`config.mk`:
```
export PLATFORM = ihp-sg13g2
export DESIGN_NAME = angle_sweep_src_flat
export DESIGN_NICKNAME = d
export VERILOG_FILES = /design/src/rtl/angle_sweep_src_if.sv /design/src/rtl/angle_sweep_src.sv /design/src/flat_wrapper.sv
export SDC_FILE = /design/constraint.sdc
export NUM_CORES = 1
export LEC_CHECK = 0
export BUFFER_PORTS_ARGS = -buffer_cell sg13g2_buf_4
export CAP_MARGIN = 5
export CORE_MARGIN = 35
export CORE_UTILIZATION = 45
export CTS_BUF_LIST = sg13g2_buf_16
export CTS_CLUSTER_SIZE = 6
export DETAILED_ROUTE_END_ITERATION = 6
export GPL_TIMING_DRIVEN = 0
export PLACE_DENSITY = 0.7
export SETUP_SLACK_MARGIN = 0.5
export SLEW_MARGIN = 20
export SYNTH_ARGS = -nofsm -noshare
export SYNTH_HDL_FRONTEND = slang
export SYNTH_SLANG_ARGS = --single-unit
```
`constraint.sdc`:
```
create_clock -name clk -period 1.8 [get_ports clk]
set_input_delay 0.18 -clock clk [delete_from_list [all_inputs] [get_ports clk]]
set_output_delay 0.18 -clock clk [all_outputs]
set_load 0.005 [all_outputs]
```
`src/rtl/angle_sweep_src_if.sv`:
```
// Angle-word stream link: avail/get/data handshake between a source and a consumer.
interface angle_sweep_src_if #(
    parameter int unsigned FXD_N = 32
);
    logic             post_avail;
    logic             post_get;
    logic [FXD_N-1:0] post_data;

    // Source side drives the word and its valid flag; consumer drives ready.
    modport master (
        output post_avail,
        output post_data,
        input  post_get
    );

    modport slave (
        input  post_avail,
        input  post_data,
        output post_get
    );
endinterface

```
`src/rtl/angle_sweep_src.sv`:
```
// Programmable arithmetic sweep source of fixed-point angle words.
// Emits count words start_val, start_val+step, ... honouring back-pressure,
// then pulses done for one cycle (also after an abort or a zero-count start).
module angle_sweep_src #(
    parameter int unsigned FXD_N = 32,
    parameter int unsigned CNT_N = 16
) (
    input  logic                      clk,
    input  logic                      rst_n,
    input  logic                      start,
    input  logic                      abort,
    input  logic [FXD_N-1:0]          start_val,
    input  logic [FXD_N-1:0]          step_val,
    input  logic [CNT_N-1:0]          count,
    output logic                      busy,
    output logic                      done,
    output logic [CNT_N-1:0]          sent_cnt,
    angle_sweep_src_if.master         post
);

    typedef enum logic [1:0] {
        IDLE_ST = 2'd0,
        RUN_ST  = 2'd1,
        DONE_ST = 2'd2
    } state_t;

    state_t           state;
    logic [FXD_N-1:0] step_q;
    logic [CNT_N-1:0] remaining_q;
    logic [FXD_N-1:0] data_q;
    logic             avail_q;

    // A word moves only when it is actually offered and the consumer takes it.
    logic xfer_c;
    assign xfer_c = avail_q && post.post_get;

    assign post.post_avail = avail_q;
    assign post.post_data  = data_q;

    // Sweep FSM with registered outputs; done/busy are set on the edge entering each state.
    always_ff @(posedge clk or negedge rst_n) begin
        if (!rst_n) begin
            state       <= IDLE_ST;
            step_q      <= '0;
            remaining_q <= '0;
            data_q      <= '0;
            avail_q     <= 1'b0;
            busy        <= 1'b0;
            done        <= 1'b0;
            sent_cnt    <= '0;
        end else begin
            done <= 1'b0;
            case (state)
                IDLE_ST: begin
                    busy <= 1'b0;
                    if (start) begin
                        sent_cnt <= '0;
                        busy     <= 1'b1;
                        if (count != '0) begin
                            step_q      <= step_val;
                            remaining_q <= count;
                            data_q      <= start_val;
                            avail_q     <= 1'b1;
                            state       <= RUN_ST;
                        end else begin
                            done  <= 1'b1;
                            state <= DONE_ST;
                        end
                    end
                end

                RUN_ST: begin
                    if (xfer_c) begin
                        sent_cnt    <= sent_cnt + CNT_N'(1);
                        remaining_q <= remaining_q - CNT_N'(1);
                        data_q      <= FXD_N'(data_q + step_q);
                    end
                    // Last word taken or abort: drop valid and report completion.
                    if ((xfer_c && (remaining_q == CNT_N'(1))) || abort) begin
                        avail_q <= 1'b0;
                        done    <= 1'b1;
                        state   <= DONE_ST;
                    end
                end

                DONE_ST: begin
                    busy  <= 1'b0;
                    state <= IDLE_ST;
                end

                default: begin
                    avail_q <= 1'b0;
                    busy    <= 1'b0;
                    state   <= IDLE_ST;
                end
            endcase
        end
    end

endmodule

```
`src/flat_wrapper.sv`:
```
// flat-port wrapper written by rule: the top's interface ports become plain ports
module angle_sweep_src_flat 
#(
    parameter int unsigned FXD_N = 32,
    parameter int unsigned CNT_N = 16
)
  (clk, rst_n, start, abort, start_val, step_val, count, busy, done, sent_cnt, post_post_avail, post_post_data, post_post_get);
  angle_sweep_src_if #(.FXD_N(FXD_N)) post_i ();
  input  logic clk;
  input  logic rst_n;
  input  logic start;
  input  logic abort;
  input  logic [FXD_N-1:0] start_val;
  input  logic [FXD_N-1:0] step_val;
  input  logic [CNT_N-1:0] count;
  output logic busy;
  output logic done;
  output logic [CNT_N-1:0] sent_cnt;
  output wire logic [$bits(post_i.post_avail)-1:0] post_post_avail;
  output wire logic [$bits(post_i.post_data)-1:0] post_post_data;
  input wire logic [$bits(post_i.post_get)-1:0] post_post_get;
  assign post_post_avail = post_i.post_avail;
  assign post_post_data = post_i.post_data;
  assign post_i.post_get = post_post_get;
  angle_sweep_src #(.FXD_N(FXD_N), .CNT_N(CNT_N)) u_core (.clk(clk), .rst_n(rst_n), .start(start), .abort(abort), .start_val(start_val), .step_val(step_val), .count(count), .busy(busy), .done(done), .sent_cnt(sent_cnt), .post(post_i));
endmodule
```
==> results of run 1 <==
registers in the layout, indices dropped and copies added, names as in the netlist:
register                count
u_core.done                 1
u_core.step_q              32
u_core.busy                 1
u_core.post.post_avail      1
u_core.remaining_q         16
u_core.state                2
u_core.sent_cnt            16
u_core.post.post_data      32
worst max-delay path: stages, from the launching register on:
cell and delay (ps):
dfrbpq_2 190, buf_8 80, a21o_1 120, buf_2 80, buf_2 70, buf_1 60, buf_2 70, buf_1 60
buf_2 70, buf_2 70, buf_2 70, buf_1 60, buf_1 70, buf_1 70, a221oi_1 250, a21oi_2 130
a21o_1 130, o21ai_1 50, xnor2_1 130, nand3_1 100, o21ai_1 60, a22oi_1 80
final timing paths:
check,start,end,slack (ps),depth (start not counted)
max,u_core.post.post_data[3],u_core.post.post_data[7],-390,21
min,step_val[2],u_core.step_q[2],140,2
max reg2reg,u_core.post.post_data[3],u_core.post.post_data[7],-390,21
min reg2reg,u_core.sent_cnt[14],u_core.sent_cnt[14],310,1
max in group asynchronous,rst_n,u_core.step_q[23],670,5
min in group asynchronous,rst_n,u_core.step_q[28],360,2
final cells by class:
| type | count | area (sq um) | area share |
|---|---|---|---|
| Multi-Input combinational cell | 622 | 6710 | 0.371 |
| Sequential cell | 101 | 4980 | 0.275 |
| Timing Repair Buffer | 301 | 4140 | 0.229 |
| Buffer | 87 | 1230 | 0.0681 |
| Clock buffer | 17 | 771 | 0.0426 |
| Inverter | 35 | 196 | 0.0108 |
| Clock inverter | 15 | 81.6 | 0.00451 |
layer usage:
layer   vias to the layer above  track usage  routed length (um)
Metal3                      294        0.142               17300
Metal4                        6     0.000470                1810
Metal5                        -            0                  23
Metal1                     3712            -                   -
Metal2                     3524        0.214               19200
cells in the mapped netlist, drive strengths merged, types with 21 or more instances:
master	count	area [sq um]
dfrbpq	101	4950
o21ai	101	916
buf	87	744
nand2	69	504
nor2	67	486
nand3	47	426
a22oi	38	412
inv	35	191
a21oi	34	314
mux2	33	599
nor3	26	272
nand4	23	250
xor2	23	334
and2	22	201
xnor2	21	305
power breakdown:
| group | internal (mW) | total [mW] | switching (mW) |
|---|---|---|---|
| clock network | 1.39 | 2.12 | 0.736 |
| registers | 4.23 | 4.67 | 0.438 |
| logic | 3.58 | 7.21 | 3.64 |
| total | 9.19 | 14.0 | 4.81 |
per-stage QoR:
stage	instance area, sq um	util	TNS [ps]
4_1_cts	17300	0.644	-1920
3_3_place_gp	14400	0.538	-5610
6_report	18100	0.674	-4660
5_1_grt	18100	0.674	-8060
2_1_floorplan	12500	-	0
3_5_place_dp	14800	0.553	-22540
logic make-up after synthesis:
logic type	synth area share
compound gates	0.173
xor+xnor	0.0518
simple gates	0.250
mux	0.0485
buf+inv	0.0758
flops	0.401
timing repair:
| item | in CTS | in global routing |
|---|---|---|
| endpoints found under the hold margin | 0 | 0 |
| setup buffers | 68 | 41 |
| endpoints found under the setup margin | 90 | 98 |
| pin swaps | 63 | 58 |
| resized for setup | 169 | 70 |
==> results list, run 1 <==
- The count of buffers added on input and output ports is 135.
- Power density over cell area: 774 mW/mm^2
- The number of endpoints with negative hold slack in the final report is 0.
- Synthesis instantiated 36 different standard cells from the library.
- Data on the critical path is required at its endpoint by 1910 ps.
- The flow ran to the end, but the final reports show violations.
- # diodes: 0
- Summing every instance area after synthesis gives 0.0123 sq mm.
- Sequential fraction of the synthesis area: 0.401
- H-tree level count: 4
- Power, Total: 14.0 mW
* Total congestion overflow: 0
* Count of nets after finishing: 1,250
* Starting density of the core: 0.460
* Routed wire length per instance: 32.5 um
- The first global-routing pass estimated 53,900 um of wire.
* Root buffer selected by CTS: buf_16
- TritonCTS created 17 clock buffers.
- Setup repair after global routing could not meet its margin everywhere.
* Violated checks: fanout limit, setup timing
- Fill cell instance count of the final layout: 1,282
- Timing analysis after detailed placement gives a worst setup slack of -660 ps.
- Top-level I/O count: 136
- Worst-case setup margin in the final layout: -393 ps
* Category of the critical setup timing path: reg -> reg
* Most used cells in the layout excluding fill and tap cells: 149 x buf_4, 132 x buf_1, 101 x o21ai_1
- CTS tree: done
* Clock-pin slew of the registers on the worst-case setup and hold paths: 30 ps
* Worst endpoint data arrival time: 2300 ps
* Routed Antenna Nets: 0
- Counting every sink on the clock net gives 101.
- Maximum fanout along the worst path: 3
- Final count of pins violating max slew: 0
- The worst pin sits at a relative slew slack of 0.865.
- Synthesis handed over a netlist of 845 instances.
- Entering global routing, the biggest net connects 17 pins.
- From left edge to right edge, the die measures 236 um.
* Area growth from synthesis to layout: 46.7%
- The floorplan step defined a die boundary enclosing 0.0555 sq mm.
- Post-Route Skew: 19.1 ps
* Leakage power: 714 nW
- The design received a total of 0 well taps at floorplan.
* Die height: 236 um
- Row count: 43
* Number of max-capacitance violations reported: 0
- Including well taps, the total number of placed cells is 1,037.
* Initial antenna violation count: 0
- Kind of capture point of the worst setup path: register
- Count of placed standard cells in the final layout, fillers left out: 1,178
* Maximum root-to-sink buffer count: 2
- The congestion estimate from routability-driven global placement came to 0.529.
* Number of vias per cell: 6.40
- In this run the mean area of a mapped cell was 14.6 sq um.
- Overall global routing resource usage: 0.0874
- Most frequent standard cell in the layout excluding fill and tap cells: buf_4
- Crit path time final: 2190 ps
- Final Setup Violations: 21
- Counting flops and latches in the post-synthesis netlist gives 101.
* DRC errors left: 0
- Source-to-sink clock delay at the later pin of the worst-skew pair: 230 ps
* Yosys synthesis warning count: 1
* Nature of the critical path startpoint: register
- The number of max-fanout violations in the final report came to 1.
* Half-perimeter wire length of the detailed placement result: 27,900 um
- In the synthesized netlist the dominant register cell turns out to be dfrbpq_1.
- Vias after detailed routing: 7,536
- The worst hold path belongs to the class in -> reg.
- The core region is 0.0268 sq mm.
- Slew at the pin closest to its max-slew limit: 340 ps
* Fraction of layout cells with a size suffix above 1: 0.295
- Final critical-path share of the clock period: 1.22
* Count of hold-fix buffers inserted at cts: 0
* DR iter-0 viols: 437
* Tightest hold margin: 138 ps
* Router iterations before antenna repair: 4
- Synthesized net count: 930
- IR analysis of the VDD net gives a maximum drop of 13.2 mV.
- The via count of the first global-routing pass was 7,201.
- The final layout contains routed wiring with a total length of 38,200 um.
* Upper clock frequency limit: 456 MHz
Note: power is estimated with default switching activity, not from simulation.
==> inputs of run 2 (changes only) <==
BUFFER_PORTS_ARGS = -buffer_cell sg13g2_buf_2   (was -buffer_cell sg13g2_buf_4)
CORE_MARGIN = default   (was 35)
CTS_CLUSTER_SIZE = default   (was 6)
==> run 2 against run 1 <==
Against the previous run: the run still ends with fanout limit, setup timing unresolved; maximum frequency grew 7.5%; power grew 1.0%; utilization shrank 1.8 points; combinational power grew 2%; flip-flop and latch count is the same; global-route usage grew 2.6 points; largest cell class unchanged; sequential power is essentially flat; register-to-register slack gained 150 ps; critical path depth shrank 6; wire length shrank 4.4%; final area shrank 2.6%; clock skew shrank 14 ps.
==> results list, run 2 (synthesis results as in run 1) <==
* Final count of pins violating max slew: 0 (unchanged)
* Overall global routing resource usage: 0.113 (+0.0257)
* Most frequent standard cell in the layout excluding fill and tap cells: buf_2
- The total power is 14.2 mW (+1.0%).
- Number of well taps: 0 (unchanged)
- DRC errors left: 0 (unchanged)
* Most used cells in the layout excluding fill and tap cells: 187 x buf_2, 134 x buf_1, 101 x o21ai_1
* Via count of the first global-routing pass: 7,182 (-0.26%)
- The clock skew is 5.12 ps (-13.9 ps).
* Row count: 43 (unchanged)
- The power per unit of standard cell area was 803 mW/mm^2 (+3.8%).
- Data required time of the worst path: 1910 ps (about the same)
* Final critical-path share of the clock period: 1.13 (-0.0846)
* Number of max-capacitance violations reported: 0 (unchanged)
- The clock share of power came to 0.150 (-0.002).
- FF-to-FF path depth: 15 (-29%)
- The remaining global-route overflow is 0 (unchanged).
* DR iter-0 viols: 603 (+38%)
- The switching power summed over all nets is 4.89 mW (+1.7%).
- Routed Antenna Nets: 0 (unchanged)
- STA classifies the critical path startpoint as a register.
- Die W: 201 um (-15%)
* Upper clock frequency limit: 490 MHz (+7.5%)
* Starting density of the core: 0.460 (unchanged)
- Clock-pin slew of the registers on the worst-case setup and hold paths: 30 ps (about the same)
- The number of buffers inserted by port buffering came to 135 (unchanged).
* Kind of capture point of the worst setup path: register
- Setup repair after global routing could not meet its margin everywhere.
- Post-route standard cell area excluding fillers: 0.0176 sq mm (-2.6%)
- Hold Fails Final Rpt: 0 (unchanged)
- The final reports fail on fanout limit, setup timing.
* Routability cong.: 0.551 (+4.0%)
- The total leakage power was 738 nW (+3.3%).
- Hold Path Depth: 2 (unchanged)
* Final Setup Violations: 19 (-9.5%)
- Fraction of power spent switching nets: 0.346 (+0.00214)
- The number of antenna repair diodes is 0 (unchanged).
- Min-Delay Path Class: in -> reg
- The core outline area came to 0.0268 sq mm (unchanged).
* Area growth from synthesis to layout: 42.9%
- Cell area after placement: 0.0141 sq mm (-4.9%)
- The relative contribution of sequential cells to total power was 0.331 (-0.002).
- Number of vias per cell: 6.55 (+2.3%)
* Count of nets after finishing: 1,262 (+0.96%)
* Drt total wl: 36,500 um (-4.4%)
- The design internal power is 9.26 mW (+0.72%).
- Launch point of the worst hold path: step_val[28]
- Crit path time final: 2040 ps (-152 ps)
* Clock buffers created by TritonCTS: 17 (unchanged)
- Die Area: 0.0402 sq mm (-28%)
* Count of hold-fix buffers inserted at cts: 0 (unchanged)
* Worst endpoint data arrival time: 2150 ps (-150 ps)
* Routed wire length per instance: 30.7 um (-5.4%)
- The endpoint identified for the worst register-to-register timing path is u_core.post.post_data[16].
- H-tree level count: 4 (unchanged)
- Wire length of the first global-routing pass: 51,300 um (-4.7%)
- Category of the critical setup timing path: reg -> reg
* Reg-to-reg critical path startpoint: u_core.post.post_data[3]
* Die height: 201 um (-15%)
- The max-slew headroom at the worst pin came to 0.882 (+0.0173).
* Initial antenna violation count: 0 (unchanged)
- The flow ran to the end, but the final reports show violations.
- Setup total negative slack: -2810 ps (+1850 ps)
- The via count came to 7,791 (+3.4%).
* Fraction of layout cells with a size suffix above 1: 0.303 (+0.00879)
- Part of the total power dissipated in combinational logic: 0.519 (+0.004)
- CTS tree: done
- The root buffer cell chosen for the clock tree is buf_16.
* Worst ir drop on vdd: 12.1 mV (-9.0%)
- Sink Count: 101 (unchanged)
* Source-to-sink clock delay at the later pin of the worst-skew pair: 220 ps (about the same)
- The maximum fanout along the worst path was 7 (+4).
* Half-perimeter wire length of the detailed placement result: 25,500 um (-8.8%)
* Endpoint of the worst hold-timing path: u_core.step_q[28]
- Maximum root-to-sink buffer count: 2 (unchanged)
* Router iterations before antenna repair: 5 (+1)
* Setup slack, reg-to-reg: -240 ps (+150 ps)
- Fill cell instance count of the final layout: 1,308 (+2.0%)
- The slew of the pin with the lowest slew margin is 296 ps (-43.5 ps).
- The number of max-fanout violations in the final report is 1 (unchanged).
- The number of top-level pins was 136 (unchanged).
- Pin count of the biggest net entering global routing: 17 (unchanged)
- The post-route worst setup slack is -241 ps (+152 ps).
run 2: cell count changes in the layout (fill, tap and decap cells not counted), moves of 3 or more:
cell,change
buf_16,+3
buf_2,+135
buf_4,-130
nor2_1,-4
nor2_2,+4
nor4_1,+4
nor4_2,-4
run 2: power by group through the flow:
stage	combinational, mW	clock [mW]	sequential (mW)
2_1_floorplan	3.77	0	4.55
3_3_place_gp	5.04	0	4.64
3_5_place_dp	5.30	0	4.65
4_1_cts	6.43	2.12	4.65
5_1_grt	7.91	2.22	4.75
6_report	7.34	2.12	4.69
run 2: through the flow:
stage | hold slack (ps) | setup slack [ps] | instances | utilization
3_5_place_dp | 290 | -557 | 1038 | 0.526
6_report | 149 | -241 | 1190 | 0.657
3_3_place_gp | 293 | -186 | 980 | 0.510
5_1_grt | 109 | -366 | 1190 | 0.657
2_1_floorplan | 270 | 24.2 | 845 | -
4_1_cts | 125 | -163 | 1146 | 0.619
run 2: critical path: stages, from the launching register on:
cell and delay (ps):
dfrbpq_2 200, buf_8 70, a21o_1 110, buf_2 80, nand2_1 60, a221oi_1 210
or4_1 170, buf_8 100, nand3_1 90, a221oi_1 210, buf_2 140, buf_2 80
nand2_2 50, and2_2 110, a221oi_1 140, or3_1 110
run 2: layout make-up:
type / count / area (sq um) / area share
Inverter: 35 / 200 / 0.0113
Buffer: 87 / 1330 / 0.0755
Clock inverter: 15 / 81.6 / 0.00463
Timing Repair Buffer: 313 / 3570 / 0.203
Clock buffer: 17 / 771 / 0.0438
Sequential cell: 101 / 4980 / 0.282
Multi-Input combinational cell: 622 / 6690 / 0.380
run 2: timing repair:
action | CTS | global route
hold endpoints to repair | 0 | 0
pin swaps | 64 | 64
gates resized for setup | 176 | 84
setup endpoints to repair | 88 | 70
setup buffers | 76 | 44
run 2: worst max-delay path by stage:
stage	startpoint	to
finish	u_core.post.post_data[3]	u_core.post.post_data[16]
detailed placement	count[1]	u_core.post.post_data[29]
global placement	u_core.step_q[3]	u_core.post.post_data[24]
global route	u_core.post.post_data[3]	u_core.post.post_data[16]
floorplan	u_core.post.post_data[3]	u_core.post.post_data[26]
CTS	u_core.step_q[3]	u_core.post.post_data[25]
run 2: per-layer routing:
metal	wire, um	up-vias	global-route usage
Metal5	108	-	0
Metal4	2420	10	0.00388
Metal3	15500	372	0.180
Metal2	18500	3674	0.279
Metal1	-	3735	-
==> inputs of run 3 (changes only) <==
ABC_CLOCK_PERIOD_IN_PS = 1800   (was default)
PLACE_DENSITY = 0.78   (was 0.7)
SKIP_LAST_GASP = 1   (was default)
==> run 3 against run 2 <==
Against the previous run: the flow still finishes with violations (fanout limit, setup timing); register-to-register slack lost 100 ps; flip-flop and latch count is the same; first-iteration DRC count grew 47%; wire length grew 6.7%; largest power group unchanged; utilization shrank 1.3 points; sequential power is essentially flat; hold slack is essentially flat.
==> results list, run 3 (synthesis results as in run 1) <==
* Worst-case setup margin in the final layout: -344 ps (-103 ps)
* Final count of pins violating max slew: 0 (unchanged)
- Row count: 43 (unchanged)
- The horizontal die dimension was 201 um (unchanged).
- The cell count after placement was 1,039 (+0.096%).
- The number of antenna repair diodes came to 0 (unchanged).
- The core outline area was 0.0268 sq mm (unchanged).
* Root buffer selected by CTS: buf_16
- Tightest hold margin: 149 ps (-0.111 ps)
- Kind of capture point of the worst setup path: register
- Sink Count: 101 (unchanged)
* Top-level I/O count: 136 (unchanged)
- Setup repair after global routing could not meet its margin everywhere.
- Routed Metal2 length: 17,600 um (-5.0%)
* Power density over cell area: 810 mW/mm^2 (+0.85%)
- Hold Fails Final Rpt: 0 (unchanged)
* Count of nets after finishing: 1,250 (-0.95%)
- Max transition margin: 0.884 (+0.00199)
- The maximum fanout along the worst path came to 4 (-3).
* Half-perimeter wire length of the detailed placement result: 25,500 um (+0.10%)
- The peak supply drop came to 16.4 mV (+36%).
- Proportion of power drawn by flip-flops and latches: 0.336 (+0.005)
- The clock skew was 8.95 ps (+3.82 ps).
- Overall global routing resource usage: 0.114 (+0.00122)
- Starting density of the core: 0.460 (unchanged)
* Pin count of the biggest net entering global routing: 17 (unchanged)
* Router iterations before antenna repair: 5 (unchanged)
- In the layout the commonest cells are 183 x buf_2, 132 x buf_1, 101 x o21ai_1.
- The routed length on Metal3 is 16,200 um (+4.2%).
- The area growth from synthesis to layout is 40.1%.
- The weighted congestion reported at the end of routability-driven placement is 0.515 (-6.4%).
- The final critical path time including I/O delays and setup was 2140 ps (+103 ps).
* Vias after detailed routing: 8,183 (+5.0%)
* Pins over their fanout limit: 1 (unchanged)
- Worst setup startpoint: u_core.post.post_data[3]
* Leakage power: 768 nW (+4.0%)
- Violated checks: fanout limit, setup timing
- Switching component of the power: 4.96 mW (+1.5%)
* Final Setup Violations: 19 (unchanged)
- The worst hold path begins at step_val[24].
- The clock share of power was 0.152 (+0.002).
- Drt total wl: 39,000 um (+6.7%)
- The worst setup path is of the reg -> reg kind.
* Routed wire length per instance: 33.1 um (+7.9%)
- Sum of Metal4 wire segment lengths after detailed routing: 5120 um (+110%)
- H-tree level count: 4 (unchanged)
- The switching portion of total power came to 0.354 (+0.00893).
* Most frequent standard cell in the layout excluding fill and tap cells: buf_2
* Number of max-capacitance violations reported: 0 (unchanged)
- Total congestion overflow: 0 (unchanged)
* Worst endpoint data arrival time: 2250 ps (+100 ps)
* Setup total negative slack: -3750 ps (-938 ps)
- Quantity of I/O buffers inserted on ports: 135 (unchanged)
- The design internal power is 9.03 mW (-2.4%).
* Part of the total power dissipated in combinational logic: 0.512 (-0.007)
- The tightest min-delay check is of the in -> reg type.
- The via count of the first global-routing pass was 7,394 (+3.0%).
- The slew of the pin with the lowest slew margin came to 291 ps (-4.99 ps).
- Routed Antenna Nets: 0 (unchanged)
* Maximum root-to-sink buffer count: 2 (unchanged)
- The fmax was 466 MHz (-4.8%).
- The required time of the critical path is 1900 ps (about the same).
* Wire length of the first global-routing pass: 52,200 um (+1.6%)
* Reg-to-reg critical path startpoint: u_core.post.post_data[3]
- The number of DRC violations after detailed routing came to 0 (unchanged).
- The run finished, with violations left.
- The number of antenna violations at the first check in global routing was 0 (unchanged).
- Fraction of layout cells with a size suffix above 1: 0.291 (-0.0119)
- Post-layout utilization of the core: 0.644 (-0.0126)
- Count of placed standard cells in the final layout, fillers left out: 1,177 (-1.1%)
- Count of hold-fix buffers inserted at cts: 0 (unchanged)
* Die height: 201 um (unchanged)
* CTS tree: done
- Clock buffers created by TritonCTS: 17 (unchanged)
* Number of well taps: 0 (unchanged)
- The average via count per standard cell is 6.95 (+6.2%).
* Source-to-sink clock delay at the later pin of the worst-skew pair: 220 ps (about the same)
* Nature of the critical path startpoint: register
* Clock-pin slew of the registers on the worst-case setup and hold paths: 30 ps (about the same)
* DR iter-0 viols: 887 (+47%)
- The die footprint was 0.0402 sq mm (unchanged).
- Final critical-path share of the clock period: 1.19 (+0.0571)
==> run 3: power by group through the flow <==
stage               clock, mW  combinational [mW]  sequential (mW)
floorplan                   0                3.77             4.55
CTS                      2.11                6.16             4.65
finish                   2.13                7.17             4.70
global route             2.21                7.69             4.76
detailed placement          0                5.29             4.65
global placement            0                4.98             4.64
==> run 3: worst paths after layout <==
path	end	slack (ps)	depth (start not counted)
worst max-delay path	u_core.post.post_data[16]	-340	16
worst min-delay path	u_core.step_q[24]	150	2
worst max register to register	u_core.post.post_data[16]	-340	16
worst min register to register	u_core.remaining_q[10]	310	2
max in group asynchronous	u_core.post.post_data[19]	950	4
min in group asynchronous	u_core.step_q[14]	340	2
==> run 3: routing by layer <==
metal	track usage	share of wire	vias up
Metal5	0	0.0035	-
Metal4	0.0108	0.13	23
Metal3	0.178	0.41	682
Metal2	0.279	0.45	3766
Metal1	-	-	3712
==> run 3: layout make-up <==
cell class	instances	area [sq um]
clock inverters	14	76.2
plain buffers	87	1230
fillers	1234	9550
multi-input cells	622	6710
repair buffers	301	3340
clock buffers	17	771
flip-flops and latches	101	4970
inverters	35	192
==> run 3: worst max-delay path: stages, from the launching register on <==
cell and delay (ps):
dfrbpq_2 190, buf_8 80, a21o_1 120, a221oi_1 130
a221oi_1 140, or4_1 270, buf_8 100, buf_8 70
a221oi_1 120, a221oi_1 70, buf_2 110, o21ai_1 130
buf_1 100, buf_1 70, nand3_1 90, a22oi_1 130
or3_1 100
==> run 3: metrics by stage <==
step                power, mW  setup WS [ps]  area [sq um]
CTS                      12.9           -142         16300
global route             14.7           -422         17300
detailed placement       9.94           -510         14100
floorplan                8.33           24.2         12500
finish                   14.0           -344         17300
global placement         9.62           -193         13700
==> run 3: timing repair <==
action / CTS / global route
gates resized for setup: 148 / 86
pin swaps: 55 / 80
setup buffers: 73 / 34
cloned: 0 / 0
endpoints found under the setup margin: 90 / 85
